[config.mk]
export PLATFORM = asap7
export DESIGN_NAME = riscv_trace_buffer
export DESIGN_NICKNAME = d
export VERILOG_FILES = /design/src/rtl/riscv_trace_buffer.sv
export SDC_FILE = /design/constraint.sdc
export NUM_CORES = 1
export LEC_CHECK = 0
export BUFFER_PORTS_ARGS = -buffer_cell BUFx2_ASAP7_75t_R
export CAP_MARGIN = 15
export CORE_MARGIN = 1.2
export CORE_UTILIZATION = 56
export CORNER = TC
export CTS_CLUSTER_DIAMETER = 20
export CTS_CLUSTER_SIZE = 24
export DETAILED_ROUTE_END_ITERATION = 8
export GPL_ROUTABILITY_DRIVEN = 0
export PLACE_DENSITY = 0.78
export SKIP_LAST_GASP = 1
export SYNTH_ARGS = -nofsm -noshare
export SYNTH_HDL_FRONTEND = slang
export SYNTH_SLANG_ARGS = --single-unit
[constraint.sdc]
# times in ps, capacitances in fF
create_clock -name clk -period 400 [get_ports clk]
set_input_delay 60 -clock clk [delete_from_list [all_inputs] [get_ports clk]]
set_output_delay 60 -clock clk [all_outputs]
set_load 1 [all_outputs]
[src/rtl/riscv_trace_buffer.sv]
// Instruction-trace capture: circular {pc, instr} buffer with PC-match trigger,
// post-trigger window and oldest-first drain. Define TRACE_CYCLE_EN to add 16-bit cycle stamps.
module riscv_trace_buffer #(
  parameter int XLEN      = 32,
  parameter int DEPTH     = 16,
  parameter int POST_TRIG = 4,
  localparam int AW = $clog2(DEPTH),
  localparam int CW = AW + 1,
`ifdef TRACE_CYCLE_EN
  localparam int DW = XLEN + 48
`else
  localparam int DW = XLEN + 32
`endif
) (
  input  logic          clk,
  input  logic          reset,
  input  logic          arm,
  input  logic          trig_en,
  input  logic [XLEN-1:0] trig_pc,
  input  logic          cap_valid,
  input  logic [XLEN-1:0] cap_pc,
  input  logic [31:0]   cap_instr,
  output logic [1:0]    state,
  output logic          frozen,
  output logic [CW-1:0] count,
  input  logic          rd_en,
  output logic          rd_valid,
  output logic [DW-1:0] rd_data,
  output logic          rd_empty
);

  typedef enum logic [1:0] {
    S_IDLE   = 2'd0,
    S_ARMED  = 2'd1,
    S_POST   = 2'd2,
    S_FROZEN = 2'd3
  } state_t;

  state_t          state_q, state_d;
  logic [AW-1:0]   wptr_q;
  logic [CW-1:0]   count_q;
  logic [CW-1:0]   post_q;
  logic [DW-1:0]   mem [DEPTH];
  logic [AW-1:0]   rptr;
  logic [DW-1:0]   entry;
  logic            wr_en, hit, rd_fire;

`ifdef TRACE_CYCLE_EN
  logic [15:0] cycle_q;

  always_ff @(posedge clk or posedge reset) begin
    if (reset) cycle_q <= '0;
    else       cycle_q <= cycle_q + 16'd1;
  end

  assign entry = {cap_pc, cap_instr, cycle_q};
`else
  assign entry = {cap_pc, cap_instr};
`endif

  assign wr_en   = cap_valid && !arm && (state_q == S_ARMED || state_q == S_POST);
  assign hit     = cap_valid && trig_en && (cap_pc == trig_pc) && (state_q == S_ARMED);
  // Oldest entry sits count slots behind wptr; it moves forward as count drains.
  assign rptr    = wptr_q - count_q[AW-1:0];
  // Read handshake: rd_en is a request with no back-pressure; it is accepted only
  // in FROZEN with count>0, and each acceptance yields exactly one rd_valid pulse
  // carrying rd_data on the following cycle.
  assign rd_fire = rd_en && !arm && (state_q == S_FROZEN) && (count_q != '0);

  always_ff @(posedge clk or posedge reset) begin
    if (reset) state_q <= S_IDLE;
    else       state_q <= state_d;
  end

  always_comb begin
    state_d = state_q;
    if (arm) begin
      state_d = S_ARMED;
    end else begin
      case (state_q)
        S_ARMED: if (hit) state_d = (POST_TRIG == 0) ? S_FROZEN : S_POST;
        S_POST:  if (cap_valid && post_q == CW'(1)) state_d = S_FROZEN;
        default: state_d = state_q;
      endcase
    end
  end

  always_ff @(posedge clk or posedge reset) begin
    if (reset) begin
      wptr_q   <= '0;
      count_q  <= '0;
      post_q   <= '0;
      rd_valid <= 1'b0;
      rd_data  <= '0;
    end else begin
      rd_valid <= rd_fire;
      if (rd_fire) rd_data <= mem[rptr];
      if (arm) begin
        wptr_q  <= '0;
        count_q <= '0;
      end else if (wr_en) begin
        wptr_q <= wptr_q + AW'(1);
        if (count_q != CW'(DEPTH)) count_q <= count_q + CW'(1);
      end else if (rd_fire) begin
        count_q <= count_q - CW'(1);
      end
      if (hit) post_q <= CW'(POST_TRIG);
      else if (wr_en && state_q == S_POST) post_q <= post_q - CW'(1);
    end
  end

  // Storage has no reset: count masks stale contents.
  always_ff @(posedge clk) begin
    if (wr_en) mem[wptr_q] <= entry;
  end

  assign state    = state_q;
  assign frozen   = (state_q == S_FROZEN);
  assign count    = count_q;
  assign rd_empty = (count_q == '0);

endmodule

; ---- Word level (Yosys, flattened, before mapping)
; Memory sizes are Yosys's and may differ from the RTL's. A register that Yosys moved wholly into a read port is not among the register bits.
; Cells that the tools add are included.
[totals]
ff_bits = 17
ram_bits = 1024
output_inout_bits = 74
elab_cells = 54
memories = 1
[op_classes]
n_addsub = 5
eq_ne = 9
n_mux = 14
n_reduce_logical = 20
[mem_list]
columns = name, depth, width, read_ports, rd_clocked_by_memory_dff, wr, line
row1 = mem, 16, 64, 1, 1, 1, 43  ; logic [DW-1:0] mem [DEPTH];
[op_table]
columns = operator, n
row1 = 32-bit equality test, 1
row2 = 5-bit two-way mux, 6
row3 = 1-bit logical AND, 10
row4 = "5-bit by 1-bit subtractor with 5-bit output, second input constant", 2
row5 = 4-bit two-way mux, 2
row6 = 2-bit two-way mux, 3
row7 = "3-bit != test, second input constant", 2
row8 = 3-bit nonzero test, 2
row9 = "5-bit by 1-bit adder with 5-bit output, second input constant", 1
row10 = "5-bit by 1-bit equality test with 1-bit output, second input constant", 1
row11 = 5-bit zero test, 1
row12 = "5-bit != test, second input constant", 1
row13 = 5-bit nonzero test, 1
row14 = "4-bit by 1-bit adder with 4-bit output, second input constant", 1
row15 = "2-bit equality test, second input constant", 2
row16 = 2-bit case mux with 2 select lines, 1
row17 = 2-bit nonzero test, 2
row18 = 4-bit subtractor, 1
row19 = "3-bit by 2-bit != test with 1-bit output, second input constant", 1
row20 = 3-bit AND reduction, 1
row21 = "2-bit by 1-bit equality test with 1-bit output, second input constant", 1
row22 = 1-bit two-way mux, 2
row23 = 2-bit AND reduction, 1
row24 = 1-bit zero test, 1
row25 = 1-bit logical OR, 1

; ---- Logic depth before layout (Yosys ltp)
; Gate-level depths: netlist (run 1).
[depth]
word_depth = 7
depth_mapped = 13
ltp_nobuf = 10

; ---- Worst setup path after synthesis (run 1)
; Ideal clock, no wire load.
[synth_path]
path_type = register to register
from = register count_q[0] (netlist: count[0])
to = register rd_data[22] (read register of mem)
t_arrival_ps = 440.1
required_ps = 391.5
path_slack_ps = -48.6
stages_incl_launch_ff = 14
path_buffers = 3
period_less_slack_ps = 448.6
cell_sequence = DFFASRHQNx1 BUFx6f INVx1 AND2x2 FAx1 INVx1 FAx1 INVx1 NOR2x1 BUFx2 BUFx2 AO33x2 OR3x1 OA211x2
[synth_via]
elab_chain_cells = 2
word_cells_on_any_way = 3
classes_between = 1 x add/sub / 2 x reduce/logical
[synth_lines]
columns = item, line
row1 = start: declaration, 41  ; logic [CW-1:0] count_q;
row2 = start signal: assignment, 103  ; if (count_q != CW'(DEPTH)) count_q <= count_q + CW'(1);
row3 = start signal: assignment, 105  ; count_q <= count_q - CW'(1);
row4 = branches (longest 2 deep; another with 4-bit subtractor), n/a
row5 = end: declaration, 28  ; output logic [DW-1:0] rd_data,
; Several ways; the timed one is not identified.
; A chain may end at the register's enable or synchronous reset.

; ---- Worst setup path in the final report (run 1)
[layout_path]
from = register count_q[0] (netlist: count[0])
to = register rd_data[23] (read register of mem)
; Same word-level chain as after synthesis.

==> results of run 1 <==
==> worst min path at each step <==
stage / end / depth (start not counted) / slack (ps)
after floorplan: mem[0][40] / 2 / 66
after global placement: mem[15][10] / 2 / 68
after detailed placement: mem[15][11] / 2 / 67
after CTS: mem[8][38] / 3 / 0.3
after global routing: mem[0][38] / 3 / 0.4
final: mem[8][38] / 3 / 8
==> layout by cell type (no fill, tap or decap), types with 4 or more instances in the layout <==
cell type,instances
XNOR2x2,6
BUFx10,15
XOR2x2,26
TIEHIx1,81
OA211x2,66
INVx1,94
OR3x1,132
BUFx2,261
FAx1,4
OA21x2,70
AND3x1,11
BUFx12f,11
DFFHQNx1,1024
BUFx24,13
OR4x1,8
BUFx6f,85
BUFx16f,48
OR5x1,4
NOR2x1,968
AO33x2,255
BUFx8,5
DFFASRHQNx1,81
BUFx3,109
AO22x1,4
AO21x1,966
NAND2x1,1085
NAND2x2,4
AND2x2,19
AND4x1,8
==> routing by layer <==
metal,GRT usage,up-vias,wire [um]
M7,0,-,1
M6,0,2,0
M5,0.0193,2,348
M4,0.0298,325,2190
M3,0.259,3496,7740
M2,0.335,26500,6130
M1,-,18000,-
==> synthesized netlist by cell type, drive strengths merged <==
library cell  count
TIEHI             1
DFFASRHQN        81
OR3             132
XOR2             26
NOR2            969
OR2               2
AO22              4
AO33            255
OAI22             3
AND5              2
FA                4
AO32              1
INV              99
AND2             22
OA211            66
OR5               4
NAND2          1089
OR4               8
NOR3              1
AOI21             2
AND3             11
AO21            966
OAI21             3
OA21             70
DFFHQN         1024
AND4              8
AO221             2
XNOR2             7
BUF             509
==> layout make-up <==
| class | count | area share |
|---|---|---|
| tie | 81 | 0.00467 |
| timing repair buffer | 460 | 0.0662 |
| inverter | 99 | 0.00590 |
| clock inverter | 1 | 0.000576 |
| multi-input combinational | 3657 | 0.451 |
| clock buffer | 90 | 0.0250 |
| sequential | 1105 | 0.434 |
| tap | 328 | 0.0126 |
==> per-stage QoR <==
stage	hold WS (ps)	area [um2]	util
floorplan	66.1	720	-
global placement	67.7	734	0.581
detailed placement	67.3	734	0.581
CTS	0.278	758	0.600
global route	0.422	759	0.601
finish	7.80	759	0.601
==> critical path, stage by stage, from the launching register on <==
cell	delay, ps
DFFASRHQNx1	74
INVx5	11
AND2x4	20
FAx1	19
INVx1	19
FAx1	45
BUFx3	30
AND2x6	36
BUFx6f	30
AO33x2	51
OR3x1	29
OA211x2	38
==> cell families (layout without fill, tap and decap cells) <==
| group | count (synthesis) | in the layout | synth area share |
|---|---|---|---|
| AND/OR/NAND/NOR | 2248 | 2248 | 0.276 |
| AO/OA/AOI/OAI | 1372 | 1372 | 0.194 |
| flip-flops | 1105 | 1105 | 0.460 |
| buffers and inverters | 608 | 650 | 0.0615 |
| XOR/XNOR | 33 | 33 | 0.00742 |
| adder cells (fa/ha/maj) | 4 | 4 | 0.00114 |
| other | 1 | 81 | 0.0000611 |
==> power groups by stage <==
stage / clock network (W) / registers [W] / logic [W]
3_3_place_gp: 0 / 0.00405 / 0.00253
4_1_cts: 0.00204 / 0.00394 / 0.00261
2_1_floorplan: 0 / 0.00403 / 0.00215
6_report: 0.00204 / 0.00394 / 0.00266
3_5_place_dp: 0 / 0.00405 / 0.00255
5_1_grt: 0.00213 / 0.00395 / 0.00274
==> registers in the layout, indices dropped and copies added (netlist names) <==
name	count
wptr_q	4
mem	1024
rd_data	64
rd_valid	1
state	2
post_q	5
count	5
==> timing repair <==
action	CTS	global route
endpoints found under the setup margin	64	67
resized for setup	18	15
setup buffers	1	0
hold buffers	49	0
gates cloned	1	1
endpoints found under the hold margin	668	0
pin swaps	1	3
==> metrics, run 1 <==
floorplan die area ~1500 um2; relative contribution of the clock network to total power 0.236; violated checks negative setup slack; clock buffer count from CTS between 50 and 60; sw frac 0.302; worst endpoint data arrival time between 500 and 600 ps; Finish-stage setup viols 64; Clock Pin Slew Worst Setup and Hold Paths 20 ps; count of cell types in the netlist 36; die outline height 38.1 um; starting density of the core 0.567; Tcrit/Tclk final 1.08; clk root buf BUFx8; Max-Slew Margin vs Limit 0.339; final-layout setup total negative slack -1498 ps; Critical Path End Type register; startpoint of the lowest-slack hold path cap_pc[6]; CP required 496 ps; core region area 1260 um2; Power per Cell Area ~11,000 nW/um2; Antenna Nets Post-Route 0; Chip Width ~38 um; global routing usage summed across all routing layers 0.132; maximum buffer depth of the clock tree 3; maximum number of pins on one net before global-route repair 97; number of instances in the synthesized netlist around 5,400; Pins Over Slew Limit 0; post-synth top area share 0.417; largest cells by area after synthesis DFFHQNx1 (42%), NAND2x1 (13%), NOR2x1 (12%); number of iterations in the first detailed-routing pass 4; CTS tree done; number of levels the H-tree was split into 2; final-layout fill cell count 6,188; Placement Setup Slack -40.1 ps; post-synthesis cell type with the largest combined area DFFHQNx1; wire length of the first global-routing pass 24,400 um; reg-to-reg endpoint rd_data[23]; total number of yosys warnings 1; count of vias placed by the detailed router slightly below 50,000; vias per inst 8.31; multi-input logic area 342 um2; Clock Skews 12.7 ps; FF-to-FF setup slack -31 ps; startpoint of the worst-slack reg-to-reg timing path count[0]; port bufs 175; internal power between 0.006 and 0.007 W; Netlist Area Pre-Place between 700 and 800 um2; CP startpoint kind register; run status finished with violations; number of sinks on the clock net ~1,100; RSZ-0062 raised after global routing yes; worst min-delay path category in2reg; row cnt roughly 130; Sequential Area 329 um2; Max rail drop VDD 5.95 mV; reported leakage power 675 nW; capture point of the worst path rd_data[23]; placed insts 5,678; latest clock arrival within the worst-skew pair 110 ps; Pwr Total 0.00864 W; total gr overflow 0; I/O Pins 176; part of the Yosys area used for sequential elements 0.460; number of global-route vias before repair about 43,000; share of cells above drive strength 1 0.184; R2R depth 11; Ant. Diodes 0; part of the power in registers 0.456; count of maximum capacitance violations 0; final routed wirelength across all metal layers between 15,000 and 20,000 um; f_max 2320 MHz; final count of hold timing violations 0; Slew @ Worst Pin 212 ps; beginning of the critical path count[0]; area grow syn2layout 6.10%; average routed wire per standard cell 2.82 um; number of standard cells in the layout, taps in and fillers out 5,821; Period minus WS final 431 ps; portion of total power attributed to combinational logic 0.308; worst setup slack after layout -31.0 ps; critical setup path kind reg2reg; total half-perimeter wirelength after legalization and detailed placement between 10,000 and 15,000 um; switching power 0.00260 W; NumNets Final 5,562; count of routing violations after the opening detailed-route iteration 1,458; synthesized flop and latch total 1,105; number of remaining DRC errors 0; largest fanout on the critical path 20; Avg Synthesized Cell Area 0.133 um2
(Power assumes the default switching activity.)
==> run 2, diff against run 1 <==
--- a/config.mk
+++ b/config.mk
@@ -5,17 +5,19 @@
 export SDC_FILE = /design/constraint.sdc
 export NUM_CORES = 1
 export LEC_CHECK = 0
+export ABC_AREA = 1
 export BUFFER_PORTS_ARGS = -buffer_cell BUFx2_ASAP7_75t_R
 export CAP_MARGIN = 15
 export CORE_MARGIN = 1.2
-export CORE_UTILIZATION = 56
+export CORE_UTILIZATION = 57
 export CORNER = TC
 export CTS_CLUSTER_DIAMETER = 20
 export CTS_CLUSTER_SIZE = 24
 export DETAILED_ROUTE_END_ITERATION = 8
 export GPL_ROUTABILITY_DRIVEN = 0
-export PLACE_DENSITY = 0.78
+export PLACE_DENSITY = 0.79
 export SKIP_LAST_GASP = 1
 export SYNTH_ARGS = -nofsm -noshare
 export SYNTH_HDL_FRONTEND = slang
 export SYNTH_SLANG_ARGS = --single-unit
+export TNS_END_PERCENT = 10
==> run 2 against run 1 <==
- the flow still finishes with violations (negative setup slack)
- hold slack improved by 0.89 ps
- sequential cell count unchanged
- sequential power increased by 2%
- clock power about the same
- utilization decreased by 1.5 points
- total power increased by 35%
- wire length increased by 4.4%
- critical path type unchanged
- highest routed layer is now M5
==> metrics, run 2 <==
Antenna Nets Post-Route 0; Clock Pin Slew Worst Setup and Hold Paths 23 ps; number of sinks on the clock net 1,105; area grow syn2layout 2.06%; I/O Pins 176; part of the Yosys area used for sequential elements 0.405; count of vias placed by the detailed router between 50,000 and 60,000; number of global-route vias before repair 46,500; wire length of the first global-routing pass roughly 26,000 um; CP required 487 ps; reported leakage power roughly 700 nW; final count of hold timing violations 0; number of iterations in the first detailed-routing pass 5; Avg Synthesized Cell Area 0.133 um2; average routed wire per standard cell 2.63 um; Ant. Diodes 0; largest cells by area after synthesis DFFHQNx1 (37%), NOR2x1 (13%), AOI21x1 (10%); count of maximum capacitance violations 0; violated checks negative setup slack; FF-to-FF setup slack -14 ps; worst min-delay path category in2reg; Clock Skews 13.9 ps; ys async rst share 0.0733; latest clock arrival within the worst-skew pair between 100 and 150 ps; critical setup path kind reg2reg; Finish-stage setup viols 15; floorplan die area 1610 um2; number of flip-flops in the largest register ~1,000; CTS tree done; count of routing violations after the opening detailed-route iteration 965; Power per Cell Area approximately 14,000 nW/um2; Hold WS 8.69 ps; reg-to-reg endpoint rd_data[14]; Chip Width 40.2 um; total number of yosys warnings 1; worst setup slack after layout -13.8 ps; clk root buf BUFx8; most used cells in the layout excluding fill and tap cells NOR2x1 (1,198), DFFHQNx1 (1,024), AO21x1 (843); Top Registers mem (1024), rd_data (64); largest fanout on the critical path 23; R2R depth 11; RSZ-0062 raised after global routing yes; most common flop cell mapped by yosys DFFHQNx1; worst endpoint data arrival time about 500 ps; Tcrit/Tclk final 1.03; Pins Over Slew Limit 0; count of cell types in the netlist 41; starting density of the core 0.575; final-layout fill cell count about 7,000; vias per inst between 7 and 8; row cnt 139; NumNets Final 6,230; Critical Path End Type register; CP startpoint kind register; f_max 2420 MHz; number of remaining DRC errors 0; clock buffer count from CTS 52; Placement Setup Slack -4.75 ps; total half-perimeter wirelength after legalization and detailed placement 10,800 um; share of cells above drive strength 1 0.142; total gr overflow 0; core region area 1410 um2; run status finished with violations; placed insts around 6,300; global routing usage summed across all routing layers 0.123; final routed wirelength across all metal layers approximately 17,000 um; synthesized flop and latch total 1,105; Max rail drop VDD 8.44 mV; number of instances in the synthesized netlist 6,105; Netlist Area Pre-Place 813 um2; register with the most flip-flops mem; Max-Slew Margin vs Limit 0.417; number of levels the H-tree was split into 2; die outline height ~40 um; Period minus WS final 414 ps; Slew @ Worst Pin 187 ps; maximum number of pins on one net before global-route repair 77; startpoint of the worst-slack reg-to-reg timing path wptr_q[0]; port bufs 175; post-synthesis cell type with the largest combined area DFFHQNx1; capture point of the worst path rd_data[14]; beginning of the critical path wptr_q[0]; post-synth top area share 0.367; Pwr Total about 0.012 W; maximum buffer depth of the clock tree 3; most frequent standard cell in the layout excluding fill and tap cells NOR2x1; number of standard cells in the layout, taps in and fillers out 6,507; leading cell type by number of instances after synthesis NOR2x1; top cell types by occurrence after synthesis NOR2x1 (1,198), DFFHQNx1 (1,024), AO21x1 (843)
[run 2: cell types whose count changed after synthesis, sizes merged, moves of 14 or more]
cell | before | now
NAND2 | 1089 | 163
AOI21 | 2 | 705
OAI21 | 3 | 583
INV | 99 | 501
AO33 | 255 | 0
NOR2 | 969 | 1199
OR3 | 132 | 2
OAI22 | 3 | 69
OA211 | 66 | 1
AND2 | 22 | 86
OA21 | 70 | 8
AO21 | 966 | 1027
BUF | 509 | 550
XNOR2 | 7 | 21
[run 2: kinds of logic (layout without fill, tap and decap cells)]
logic type | after synthesis | count (layout) | share of synthesized area
buf+inv | 1051 | 1025 | 0.106
fa+ha+maj | 4 | 4 | 0.00100
other cells | 1 | 81 | 0.0000538
flops | 1105 | 1105 | 0.405
compound gates | 2403 | 2403 | 0.314
simple gates | 1486 | 1486 | 0.163
xor+xnor | 55 | 55 | 0.0109
[run 2: what timing repair did]
| action | 4_1_cts | 5_1_grt |
|---|---|---|
| hold buffers | 57 | 0 |
| hold endpoints to repair | 808 | 0 |
| pin swaps | 1 | 15 |
| gates resized for setup | 1 | 33 |
| gates cloned | 0 | 10 |
| setup buffers | 1 | 11 |
| setup endpoints to repair | 29 | 80 |
[run 2: worst min-delay path by stage]
stage,start,endpoint,slack [ps],cells past startpoint
after floorplan,arm,wptr_q[3],56,1
after global placement,count[1],count[1],61,1
after detailed placement,count[1],count[1],62,1
after CTS,cap_instr[6],mem[14][6],0.06,3
after global routing,cap_instr[2],mem[13][2],1,3
final,cap_instr[10],mem[14][10],9,3
[run 2: critical path: stages, from the launching register on]
cell and delay (ps):
DFFASRHQNx1 63, INVx1 19, NOR2x1 16, FAx1 24, INVx1 19, FAx1 58, BUFx3 34, INVx4 23
BUFx10 37, NAND2x1 35, AOI21x1 18, AOI21x1 15
[run 2: layout make-up]
cell class	instances	area (um2)	area share
clock buffers	87	19.0	0.0229
clock inverters	2	0.816	0.000984
inverters	501	22.2	0.0267
multi-input cells	3948	397	0.479
flip-flops and latches	1105	329	0.397
well taps	348	10.1	0.0122
tie cells	81	3.54	0.00427
repair buffers	434	47.3	0.0570
repair inverters	1	0.0875	0.000105
[run 2: metal layers]
layer / up-vias / GRT usage / wire length [um]
M3: 2927 / 0.257 / 8450
M5: 0 / 0.0172 / 339
M2: 28800 / 0.302 / 6430
M1: 19800 / - / -
M4: 236 / 0.0244 / 1920
M6: 0 / 0 / 0
M7: - / 0 / 0
[run 2: report_power, final]
part           total [W]  internal [W]  switching (W)  leakage (nW)
Clock            0.00207      0.000973        0.00110          29.2
Sequential       0.00401       0.00375       0.000257           235
Combinational    0.00559       0.00205        0.00354           446
[run 2: through the flow]
step	cell area, um2	setup TNS (ps)	utilization
floorplan	816	-156	-
global placement	800	-2.17	0.566
detailed placement	800	-9.58	0.566
CTS	824	-12.0	0.583
global route	830	-422	0.586
finish	830	-76.1	0.586
==> run 3, diff against run 2 <==
--- a/config.mk
+++ b/config.mk
@@ -15,7 +15,7 @@
 export CTS_CLUSTER_SIZE = 24
 export DETAILED_ROUTE_END_ITERATION = 8
 export GPL_ROUTABILITY_DRIVEN = 0
-export PLACE_DENSITY = 0.79
+export PLACE_DENSITY = 0.84
 export SKIP_LAST_GASP = 1
 export SYNTH_ARGS = -nofsm -noshare
 export SYNTH_HDL_FRONTEND = slang
==> run 3 against run 2 <==
- the flow still finishes with violations (negative setup slack)
- sequential power about the same
- critical path depth unchanged
- count of clock-buffer cells in the layout increased by 5
- die area stayed put
- sequential share of layout area fell by 0.089 points
- register-to-register slack got worse by 22 ps
- design area is 0.22% higher
==> metrics, run 3 (synthesized netlist as in run 2, its figures left out) <==
row cnt 139; number of iterations in the first detailed-routing pass 4; worst min-delay path category in2reg; Pins Over Slew Limit 0; NumNets Final around 6,300; number of global-route vias before repair 46,800; most frequent standard cell in the layout excluding fill and tap cells NOR2x1; number of levels the H-tree was split into 2; final routed wirelength across all metal layers 16,800 um; CP startpoint kind register; maximum buffer depth of the clock tree 3; port bufs 175; violated checks negative setup slack; beginning of the critical path wptr_q[0]; M3 usage in global routing 0.255; total half-perimeter wirelength after legalization and detailed placement ~11,000 um; worst setup slack after layout -36.3 ps; average routed wire per standard cell about 2.6 um; starting density of the core 0.575; share of cells above drive strength 1 0.149; vias per inst 7.89; startpoint of the lowest-slack hold path cap_pc[22]; global routing usage on M4 0.0264; RSZ-0062 raised after global routing yes; most utilized layer in the global route result M2; Max rail drop VDD 10.5 mV; area grow syn2layout 2.29%; largest fanout on the critical path 32; Antenna Nets Post-Route 0; floorplan die area 1610 um2; grt M2 use 0.292; share of the core filled with cells 0.588; clock buffer count from CTS 52; Chip Width 40.2 um; register with the most flip-flops mem; Power per Cell Area between 10,000 and 15,000 nW/um2; number of sinks on the clock net roughly 1,100; clk root buf BUFx8; wire length of the first global-routing pass 25,600 um; die outline height around 40 um; number of remaining DRC errors 0; Top Registers mem (1024), rd_data (64); Finish-stage setup viols 37; Slew @ Worst Pin approximately 240 ps; I/O Pins 176; number of flip-flops in the largest register 1,024; critical setup path kind reg2reg; final count of hold timing violations 0; Tcrit/Tclk final 1.09; reported leakage power 714 nW; f_max ~2300 MHz; count of maximum capacitance violations 0; count of vias placed by the detailed router 51,700; Clock Pin Slew Worst Setup and Hold Paths 22 ps; Period minus WS final roughly 440 ps; CTS tree done; count of routing violations after the opening detailed-route iteration 929; maximum number of pins on one net before global-route repair 101; startpoint of the worst-slack reg-to-reg timing path wptr_q[0]; global routing usage summed across all routing layers 0.122; Max-Slew Margin vs Limit 0.256; Critical Path End Type register; core region area 1410 um2; total gr overflow 0; CP required 485 ps; Ant. Diodes 0; run status finished with violations; worst endpoint data arrival time 521 ps; Hold WS 9.45 ps; most used cells in the layout excluding fill and tap cells NOR2x1 (1,198), DFFHQNx1 (1,024), AO21x1 (843); latest clock arrival within the worst-skew pair about 110 ps; Clock Skews 14.1 ps
## run 3: timing repair
| action | in CTS | in global routing |
|---|---|---|
| setup buffers | 0 | 10 |
| resized for setup | 0 | 29 |
| hold buffers | 74 | 0 |
| endpoints found under the hold margin | 801 | 0 |
| endpoints found under the setup margin | 0 | 59 |
## run 3: cell type report
| class | instances | area (um2) |
|---|---|---|
| Sequential cell | 1105 | 329 |
| Multi-Input combinational cell | 3948 | 398 |
| Inverter | 501 | 22.2 |
| Fill cell | 6709 | 583 |
| Tie cell | 81 | 3.54 |
| Timing Repair Buffer | 472 | 48.7 |
| Clock buffer | 92 | 19.1 |
| Tap cell | 348 | 10.1 |
| Timing Repair inverter | 1 | 0.0875 |
| Clock inverter | 3 | 0.729 |
## run 3: power by group
part | switching [W] | internal (W) | total [W]
clock | 0.00110 | 0.000972 | 0.00207
combinational | 0.00351 | 0.00200 | 0.00552
sequential | 0.000259 | 0.00375 | 0.00401
total | 0.00487 | 0.00673 | 0.0116
## run 3: per-stage QoR
stage | cells | worst slack [ps] | total power (W) | cell area [um2] | TNS [ps]
2_1_floorplan | 6185 | -5.53 | 0.00870 | 816 | -156
3_3_place_gp | 6368 | 10.9 | 0.00943 | 803 | 0
3_5_place_dp | 6368 | 7.32 | 0.00948 | 803 | 0
4_1_cts | 6537 | 4.09 | 0.0115 | 828 | 0
5_1_grt | 6551 | -46.4 | 0.0120 | 831 | -1000
6_report | 6551 | -36.3 | 0.0116 | 831 | -420
## run 3: layer usage
layer | share of wire | wire length [um]
M7 | 0 | 0
M2 | 0.36 | 5980
M4 | 0.12 | 2060
M3 | 0.50 | 8340
M5 | 0.025 | 425
M6 | 0.00036 | 6
## run 3: worst max-delay path: stages, from the launching register on
cell and delay (ps):
DFFASRHQNx1 63, INVx1 19, NOR2x1 17, FAx1 24, INVx1 18, FAx1 54
BUFx3 35, INVx4 19, BUFx12f 29, NAND2x1 43, AOI21x1 18, AOI21x1 17
## run 3: path summary, 6_finish.rpt
| kind | slack, ps | to | depth (start not counted) |
|---|---|---|---|
| hold / removal | 9 | mem[4][54] | 2 |
| setup reg to reg | -36 | rd_data[49] | 11 |
| hold reg to reg | 62 | count[1] | 1 |
| max in group asynchronous | 247 | count[4] | 5 |
| min in group asynchronous | 19 | rd_data[35] | 4 |
| setup / recovery | -36 | rd_data[49] | 11 |
